**src/rtl/switch_xfer_sched.sv**
```systemverilog
// switch_xfer_sched: all-or-nothing round-robin session scheduler for a 4-port crossbar
//   clk, rst_n (async, active-low)
//   req_valid/req_dst0..3/req_len0..3 : per-input packet header (output mask, beats-1)
//   beat_valid : per-input data beat strobe
//   req_ready/xfer_done : one-cycle session start/finish pulses
//   out_en/out_sel0..3  : registered output mux enables and selects
//   Optional SWITCH_XFER_SCHED_AGING_EN: age counters reserve outputs for a starved request
module switch_xfer_sched #(
   parameter int LEN_W   = 8,
   parameter int AGE_MAX = 15
) (
   input  logic             clk,
   input  logic             rst_n,
   input  logic [3:0]       req_valid,
   input  logic [3:0]       req_dst0,
   input  logic [3:0]       req_dst1,
   input  logic [3:0]       req_dst2,
   input  logic [3:0]       req_dst3,
   input  logic [LEN_W-1:0] req_len0,
   input  logic [LEN_W-1:0] req_len1,
   input  logic [LEN_W-1:0] req_len2,
   input  logic [LEN_W-1:0] req_len3,
   input  logic [3:0]       beat_valid,
   output logic [3:0]       req_ready,
   output logic [3:0]       xfer_done,
   output logic [3:0]       out_en,
   output logic [1:0]       out_sel0,
   output logic [1:0]       out_sel1,
   output logic [1:0]       out_sel2,
   output logic [1:0]       out_sel3
);
   typedef enum logic {IDLE, XFER} state_t;
   state_t           state [4], state_nxt [4];
   logic [LEN_W-1:0] rem [4], rem_nxt [4];
   logic [1:0]       owner [4], owner_nxt [4];
   logic [3:0]       locked, locked_nxt;
   logic [1:0]       ptr, ptr_nxt;
   logic [3:0]       ready_nxt, done_nxt;
   logic [3:0]       dst [4];
   logic [LEN_W-1:0] len [4];
   logic [3:0]       elig, rsv;
   logic             gnt;
   logic [1:0]       win, idx;
`ifdef SWITCH_XFER_SCHED_AGING_EN
   localparam int AGE_W = $clog2(AGE_MAX + 1);
   logic [AGE_W-1:0] age [4], age_nxt [4];
   logic             sen_v;
   logic [1:0]       sen;
`endif
   assign dst[0] = req_dst0;
   assign dst[1] = req_dst1;
   assign dst[2] = req_dst2;
   assign dst[3] = req_dst3;
   assign len[0] = req_len0;
   assign len[1] = req_len1;
   assign len[2] = req_len2;
   assign len[3] = req_len3;
   assign out_en   = locked;
   assign out_sel0 = owner[0];
   assign out_sel1 = owner[1];
   assign out_sel2 = owner[2];
   assign out_sel3 = owner[3];
   // Arbitration uses registered lock state only, so an output freed this cycle waits one cycle.
   always_comb begin
      for (int i = 0; i < 4; i++) elig[i] = state[i] == IDLE && req_valid[i] && dst[i] != 4'b0;
      rsv = '0;
      gnt = 1'b0;
      win = ptr;
      idx = '0;
`ifdef SWITCH_XFER_SCHED_AGING_EN
      sen_v = 1'b0;
      sen   = ptr;
      for (int j = 0; j < 4; j++) begin
         idx = ptr + 2'(j);
         if (!sen_v && elig[idx] && age[idx] == AGE_W'(AGE_MAX)) begin
            sen_v = 1'b1;
            sen   = idx;
         end
      end
      // The senior's outputs are reserved; it wins the moment they are all free.
      if (sen_v) begin
         rsv = dst[sen];
         if ((dst[sen] & locked) == 4'b0) begin
            gnt = 1'b1;
            win = sen;
         end
      end
`endif
      for (int j = 0; j < 4; j++) begin
         idx = ptr + 2'(j);
         if (!gnt && elig[idx] && (dst[idx] & (locked | rsv)) == 4'b0) begin
            gnt = 1'b1;
            win = idx;
         end
      end
   end
   always_comb begin
      state_nxt  = state;
      rem_nxt    = rem;
      owner_nxt  = owner;
      locked_nxt = locked;
      ptr_nxt    = ptr;
      ready_nxt  = '0;
      done_nxt   = '0;
      for (int i = 0; i < 4; i++) begin
         if (state[i] == XFER && beat_valid[i]) begin
            if (rem[i] != '0) rem_nxt[i] = rem[i] - 1'b1;
            else begin
               state_nxt[i] = IDLE;
               done_nxt[i]  = 1'b1;
               for (int k = 0; k < 4; k++) begin
                  if (locked[k] && owner[k] == 2'(i)) begin
                     locked_nxt[k] = 1'b0;
                     owner_nxt[k]  = '0;
                  end
               end
            end
         end
      end
      // Grant only touches unlocked outputs, so it never collides with a release above.
      if (gnt) begin
         state_nxt[win] = XFER;
         rem_nxt[win]   = len[win];
         ready_nxt[win] = 1'b1;
         ptr_nxt        = win + 2'd1;
         for (int k = 0; k < 4; k++) begin
            if (dst[win][k]) begin
               locked_nxt[k] = 1'b1;
               owner_nxt[k]  = win;
            end
         end
      end
`ifdef SWITCH_XFER_SCHED_AGING_EN
      for (int i = 0; i < 4; i++)
         age_nxt[i] = (!elig[i] || (gnt && win == 2'(i))) ? '0 :
                      (age[i] == AGE_W'(AGE_MAX)) ? age[i] : age[i] + 1'b1;
`endif
   end
   always_ff @(posedge clk or negedge rst_n) begin
      if (!rst_n) begin
         for (int i = 0; i < 4; i++) begin
            state[i] <= IDLE;
            rem[i]   <= '0;
            owner[i] <= '0;
`ifdef SWITCH_XFER_SCHED_AGING_EN
            age[i]   <= '0;
`endif
         end
         locked    <= '0;
         ptr       <= '0;
         req_ready <= '0;
         xfer_done <= '0;
      end else begin
         for (int i = 0; i < 4; i++) begin
            state[i] <= state_nxt[i];
            rem[i]   <= rem_nxt[i];
            owner[i] <= owner_nxt[i];
`ifdef SWITCH_XFER_SCHED_AGING_EN
            age[i]   <= age_nxt[i];
`endif
         end
         locked    <= locked_nxt;
         ptr       <= ptr_nxt;
         req_ready <= ready_nxt;
         xfer_done <= done_nxt;
      end
   end
endmodule

```
**config.mk**
```make
export PLATFORM = ihp-sg13g2
export DESIGN_NAME = switch_xfer_sched
export DESIGN_NICKNAME = d
export VERILOG_FILES = /design/src/rtl/switch_xfer_sched.sv
export SDC_FILE = /design/constraint.sdc
export NUM_CORES = 1
export LEC_CHECK = 0
export BUFFER_PORTS_ARGS = -buffer_cell sg13g2_buf_2
export CORE_MARGIN = 20
export CORE_UTILIZATION = 40
export CTS_CLUSTER_SIZE = 8
export DETAILED_ROUTE_END_ITERATION = 10
export HOLD_SLACK_MARGIN = 0.1
export SKIP_LAST_GASP = 1
export SLEW_MARGIN = 0
export SYNTH_ARGS = -nofsm -noshare
export SYNTH_HDL_FRONTEND = slang
export SYNTH_SLANG_ARGS = --single-unit
```
**constraint.sdc**
```tcl
create_clock -name clk -period 1.8 [get_ports clk]
set_input_delay 0.18 -clock clk [delete_from_list [all_inputs] [get_ports clk]]
set_output_delay 0.18 -clock clk [all_outputs]
set_load 0.02 [all_outputs]
```
==> run_results.csv, run 1 <==
group,metric,value,unit
run_status,status,"complete, but fails checks",
run_status,violations,"max-fanout violations, negative setup slack",
cts,cts.clk_slew.worst_paths,30,ps
power,p_seq_share,34.0,%
setup_path,end_kind,"flip-flop",
cts,hold_buffers,0,
placement,dp_slack,-223,ps
cells_and_area,finalNetCount,784,
setup_path,crit_family,"buffers and inverters",
grt,grtUsagemetal2,22.4,%
grt,first_global_vias,4842,
routing,wl,20700,um
grt,top_usage_layer,"Metal2",
floorplanning,die_w,182,um
routing,drc,0,
floorplanning,start_util,41.8,%
cells_and_area,drive_gt1_share,23.3,%
sta,finalWorstSetupSlack,-153,ps
setup_path,reg2reg_slack,-150,ps
routing,wire_per_inst,28.0,um
sta,rsz0062_at_grt,"true",
power,peakVddDrop,14.1,mV
setup_path,r2r-end,"out_sel1[0]",
synthesis,syn_area,0.00803,sq mm
synthesis,yosysMostFrequentCell,"dfrbpq_1",
setup_path,worstSetupPathType,"reg2reg",
floorplanning,dieArea,0.0330,sq mm
setup_path,crit_required,1970,ps
floorplanning,core_area,0.0192,sq mm
floorplanning,rows,36,
sta,hold_viol,0,
cells_and_area,fillers,1067,
sta,drv_fanout,1,
synthesis,synth_top_cell_by_area,"dfrbpq_1",
sta,final.min_clock_period,1950,ps
grt,grtUsageTotal,8.39,%
routing,antenna_left,0,
synthesis,ys.flop_type,"dfrbpq_1",
synthesis,syn_inst,501,
synthesis,synthDistinctLibCells,38,
setup_path,slowest_delay,220,ps
synthesis,synth.ff_latch_count,58,
placement,gp_congestion,0.563,
cells_and_area,synthToLayoutAreaGrowth,33.2,%
routing,dr.pass1.iters,4,
synthesis,synth_fp_nets,559,
cts,cts_tree,"done",
synthesis,yosysWarnings,1,
cells_and_area,diodes,0,
power,p_leak,610,nW
sta,post-route-period-util,109,%
floorplanning,io_pins,78,
grt,antenna_found_initial,0,
power,comb_power_share,43.8,%
routing,viasPerCell,6.42,
setup_path,crit_cells,14,
setup_path,reg2reg_depth,14,
cts,cts_root_buf,"buf_8",
sta,slew_viol_final,0,
power,p_per_area,805,mW/mm^2
flow_run,cap_viol_max_count,0,
sta,finClkSkew,9.24,ps
grt,grtUsagemetal3,12.0,%
setup_path,cp.arrival,2120,ps
grt,grt_first_pass_wirelength,32300,um
synthesis,yosysSeqAreaShare,35.4,%
cells_and_area,final_util,55.7,%
cts,cts.sinks,58,
setup_path,startpoint_type,"flip-flop",
setup_path,cp_num_buf_inv,5,
power,clockPowerShare,22.2,%
routing,num_vias,4743,
placement,hpwl,16300,um
routing,dr.first_iter.drc_count,371,
cts,clockBufferDepth,2,
cts,htree_levels,4,
setup_path,worst_path_max_delay_cell,"mux4_1",
power,internal_power,5.97,mW
setup_path,critPathMaxFanout,8,
setup_path,cp_common_cell,"a22oi_1",
setup_path,cp_cell_sequence,"buf_8, buf_2, mux4_1, a22oi_1, o21ai_1, nor2_2, buf_1, nand4_1, a22oi_1, buf_2, buf_8, a22oi_1, nand2_2, mux2_1",
sta,worst_pin_slew,363,ps
synthesis,synth_top_cell_area_share,35.4,%
sta,slew_headroom,85.5,%
sta,fmax,0.512,GHz
cts,cts_made_buffers,17,
synthesis,yosys-top-cells-area,"dfrbpq_1 35%, mux2_1 8.8%, mux4_1 6.6%, a22oi_1 4.5%, a21o_1 4.0%",
grt,grt_max_degree,17,
floorplanning,die_y,182,um
floorplanning,nWellTaps,0,
grt,metal4_usage,0.338,%
grt,grt-ovfl-total,0,
synthesis,avgSynthCellArea,16.0,sq um
power,p_sw_share,30.7,%
synthesis,synth_common_cells,"58 x dfrbpq_1, 39 x mux2_1, 35 x nand2_1",
placement,port_buffers,77,
cts,clk_latency,290,ps
setup_path,r2r_start,"ptr[1]",
sta,setup_violations,44,
worst_hold_path,hp-class,"in2async",
power,p_switching,2.65,mW
-- final cells by class --
cell class	instances	area, sq um	share of cell area (%)
Clock buffer	26	815	7.62
Clock inverter	6	32.7	0.305
Inverter	20	127	1.19
Multi-Input combinational cell	390	4680	43.7
Sequential cell	58	2840	26.6
Timing Repair Buffer	239	2200	20.6
-- worst max-delay path by stage --
stage | from | to | slack (ps)
after floorplan | ptr[1] | out_sel2[0] | -100
after global placement | req_dst0[2] | rem[17] | -180
after detailed placement | ptr[0] | rem[6] | -220
after CTS | ptr[0] | rem[9] | -110
after global routing | ptr[0] | out_sel2[1] | -280
final | ptr[1] | out_sel1[0] | -150
-- placed cells by master, fill, tap and decap left out, types with 13 or more instances in the layout --
| cell type | count |
|---|---|
| a21o_1 | 25 |
| a21oi_1 | 29 |
| a22oi_1 | 33 |
| buf_1 | 118 |
| buf_16 | 16 |
| buf_2 | 106 |
| buf_4 | 13 |
| dfrbpq_1 | 56 |
| inv_1 | 24 |
| mux2_1 | 39 |
| mux4_1 | 14 |
| nand2_1 | 34 |
| nand2b_1 | 16 |
| nand3_1 | 30 |
| nor2_1 | 26 |
| nor3_1 | 18 |
| o21ai_1 | 27 |
-- per-layer routing --
layer	vias to the layer above	wire length, um
Metal1	2381	-
Metal2	2206	11500
Metal3	156	8270
Metal4	0	881
Metal5	-	0
-- sequential cells by signal, summed over array words and instances, names as in the netlist --
register / flops
rem: 32
out_en: 4
req_ready: 4
state: 4
xfer_done: 4
out_sel0: 2
out_sel1: 2
out_sel2: 2
out_sel3: 2
ptr: 2
-- what timing repair did --
| item | in CTS | in global routing |
|---|---|---|
| setup buffers | 10 | 14 |
| pin swaps | 28 | 37 |
| setup endpoints to repair | 50 | 51 |
| gates resized for setup | 23 | 12 |
-- per-stage QoR --
stage / TNS [ps] / instances / power [mW] / cell area (sq um) / hold slack (ps)
finish: -5430 / 739 / 8.61 / 10700 / 131
global route: -11250 / 739 / 9.06 / 10700 / 115
CTS: -4110 / 728 / 8.51 / 10500 / 118
detailed placement: -8350 / 687 / 6.42 / 9520 / 339
global placement: -6320 / 687 / 6.31 / 9520 / 328
floorplan: -648 / 501 / 5.30 / 8050 / 277
-- power by group through the flow --
stage	combinational [mW]	clock, mW	sequential [mW]
floorplan	2.40	0	2.89
global placement	3.41	0	2.90
detailed placement	3.50	0	2.92
CTS	3.65	1.94	2.92
global route	4.08	2.00	2.98
finish	3.77	1.91	2.93
-- cells by family after synthesis --
logic type,share of synthesized area [%]
AND/OR/NAND/NOR,22.3
multiplexers,15.5
XOR/XNOR,2.53
flip-flops,35.4
buffers and inverters,6.96
AO/OA/AOI/OAI,17.4
Note: power is estimated with default switching activity, not from simulation.
==> inputs of run 2 (changes only) <==
--- a/config.mk
+++ b/config.mk
@@ -6,11 +6,14 @@
 export NUM_CORES = 1
 export LEC_CHECK = 0
 export BUFFER_PORTS_ARGS = -buffer_cell sg13g2_buf_2
+export CELL_PAD_IN_SITES_DETAIL_PLACEMENT = 1
+export CELL_PAD_IN_SITES_GLOBAL_PLACEMENT = 1
 export CORE_MARGIN = 20
 export CORE_UTILIZATION = 40
 export CTS_CLUSTER_SIZE = 8
 export DETAILED_ROUTE_END_ITERATION = 10
 export HOLD_SLACK_MARGIN = 0.1
+export PLACE_DENSITY_LB_ADDON = 0.1
 export SKIP_LAST_GASP = 1
 export SLEW_MARGIN = 0
 export SYNTH_ARGS = -nofsm -noshare
==> run_results.csv, run 2 (synthesized netlist as in run 1, its figures left out) <==
group,metric,value,unit
setup_path,worstSetupPathType,"reg2reg",
setup_path,end_kind,"flip-flop",
sta,drv_fanout,1,
run_status,violations,"max-fanout violations, negative setup slack",
grt,grt_first_pass_wirelength,35600,um
routing,dr.first_iter.drc_count,271,
sta,slew_headroom,85.3,%
power,peakVddDrop,11.7,mV
sta,finalWorstSetupSlack,-204,ps
cells_and_area,final_common_cell,"buf_1",
placement,dp.cells,696,
flow_run,cap_viol_max_count,0,
setup_path,startpoint_type,"flip-flop",
routing,wl,23200,um
setup_path,worst_path_max_delay_cell,"dfrbpq_2",
power,p_per_area,810,mW/mm^2
grt,grtUsageTotal,9.37,%
worst_hold_path,hp-class,"in2reg",
routing,drc,0,
floorplanning,die_y,182,um
power,p_leak,521,nW
sta,finClkSkew,10.3,ps
sta,fin_setup_tns,-7540,ps
cells_and_area,layout.cells.non_filler,750,
routing,dr.pass1.iters,4,
placement,hpwl,18100,um
cells_and_area,finalNetCount,795,
routing,antenna_left,0,
routing,num_vias,4803,
cells_and_area,largest_reg_flops,32,
setup_path,cp_cell_sequence,"buf_8, mux2_1, a221oi_1, o21ai_1, or2_2, buf_2, a22oi_1, a21oi_2, buf_8, a22oi_1, nand3_1, buf_4, mux2_1",
floorplanning,nWellTaps,0,
power,total_power,8.88,mW
cells_and_area,top_register,"rem",
sta,rsz0062_at_grt,"true",
setup_path,crit_family,"compound AO/OA/AOI/OAI gates",
setup_path,critPathMaxFanout,8,
cells_and_area,synthToLayoutAreaGrowth,36.5,%
floorplanning,core_area,0.0192,sq mm
floorplanning,rows,36,
grt,top_usage_layer,"Metal2",
sta,final.min_clock_period,2000,ps
cts,cts.clk_slew.worst_paths,30,ps
placement,port_buffers,77,
cells_and_area,final_util,57.1,%
cells_and_area,diodes,0,
cts,clockBufferDepth,2,
setup_path,cp.arrival,2170,ps
sta,setup_violations,48,
routing,viasPerCell,6.40,
grt,first_global_vias,5026,
floorplanning,io_pins,78,
sta,slew_viol_final,0,
cts,cts_root_buf,"buf_8",
grt,antenna_found_initial,0,
sta,whs,129,ps
setup_path,cp_num_buf_inv,4,
setup_path,crit_required,1970,ps
placement,gp_congestion,0.549,
cells_and_area,drive_gt1_share,23.6,%
cts,cts.sinks,58,
routing,wire_per_inst,30.9,um
sta,hold_viol,0,
cts,cts_tree,"done",
run_status,status,"complete, but fails checks",
setup_path,slowest_delay,210,ps
cts,htree_levels,4,
grt,grtUsagemetal3,12.8,%
grt,grtUsagemetal2,25.9,%
sta,worst_pin_slew,369,ps
sta,post-route-period-util,111,%
floorplanning,start_util,41.8,%
floorplanning,dieArea,0.0330,sq mm
floorplanning,die_w,182,um
cts,clk_latency,290,ps
cts,cts_made_buffers,17,
grt,grt_max_degree,17,
cells_and_area,mostFrequentLayoutCells,"129 x buf_1, 94 x buf_2, 55 x dfrbpq_1",
grt,grt-ovfl-total,0,
sta,fmax,0.499,GHz
grt,metal4_usage,0.324,%
==> run 2: tightest hold or removal path: stages <==
cell and delay (ps):
buf_2 60, nand2_1 30, a21o_1 90
==> run 2: path summary, 6_finish.rpt <==
| check | start | endpoint | slack [ps] | depth (start not counted) |
|---|---|---|---|---|
| setup / recovery | ptr[1] | rem[11] | -200 | 13 |
| hold reg to reg | out_sel1[1] | out_sel1[1] | 350 | 2 |
| max in group asynchronous | rst_n | rem[5] | 1100 | 3 |
| hold / removal | beat_valid[1] | state[2] | 130 | 3 |
| min in group asynchronous | rst_n | rem[4] | 150 | 1 |
| setup reg to reg | ptr[1] | rem[11] | -200 | 13 |
==> run 2: stage by stage <==
stage          area, sq um  setup WS, ps
2_1_floorplan         8050          -101
3_3_place_gp          9660          -272
3_5_place_dp          9660          -289
4_1_cts              10800          -119
5_1_grt              11000          -285
6_report             11000          -204
==> run 2: where the power goes <==
| part | switching (mW) | total [mW] | internal, mW |
|---|---|---|---|
| Clock | 0.539 | 1.93 | 1.39 |
| Sequential | 0.363 | 2.92 | 2.56 |
| Combinational | 1.85 | 4.02 | 2.17 |
==> run 2: layout make-up <==
class                      count  area, sq um
timing repair buffer         250         2450
clock inverter                 6         32.7
inverter                      20          127
multi-input combinational    390         4690
sequential                    58         2850
fill                        1328         8240
clock buffer                  26          815
==> run 2: layer usage <==
metal	up-vias	wire, um
Metal1	2403	-
Metal2	2289	13500
Metal3	111	9030
Metal4	0	703
Metal5	-	0
==> run 2: what timing repair did <==
item	CTS	global route
endpoints found under the setup margin	51	51
hold buffers	0	0
gates resized for setup	33	9
pin swaps	38	35
endpoints found under the hold margin	0	0
setup buffers	14	12
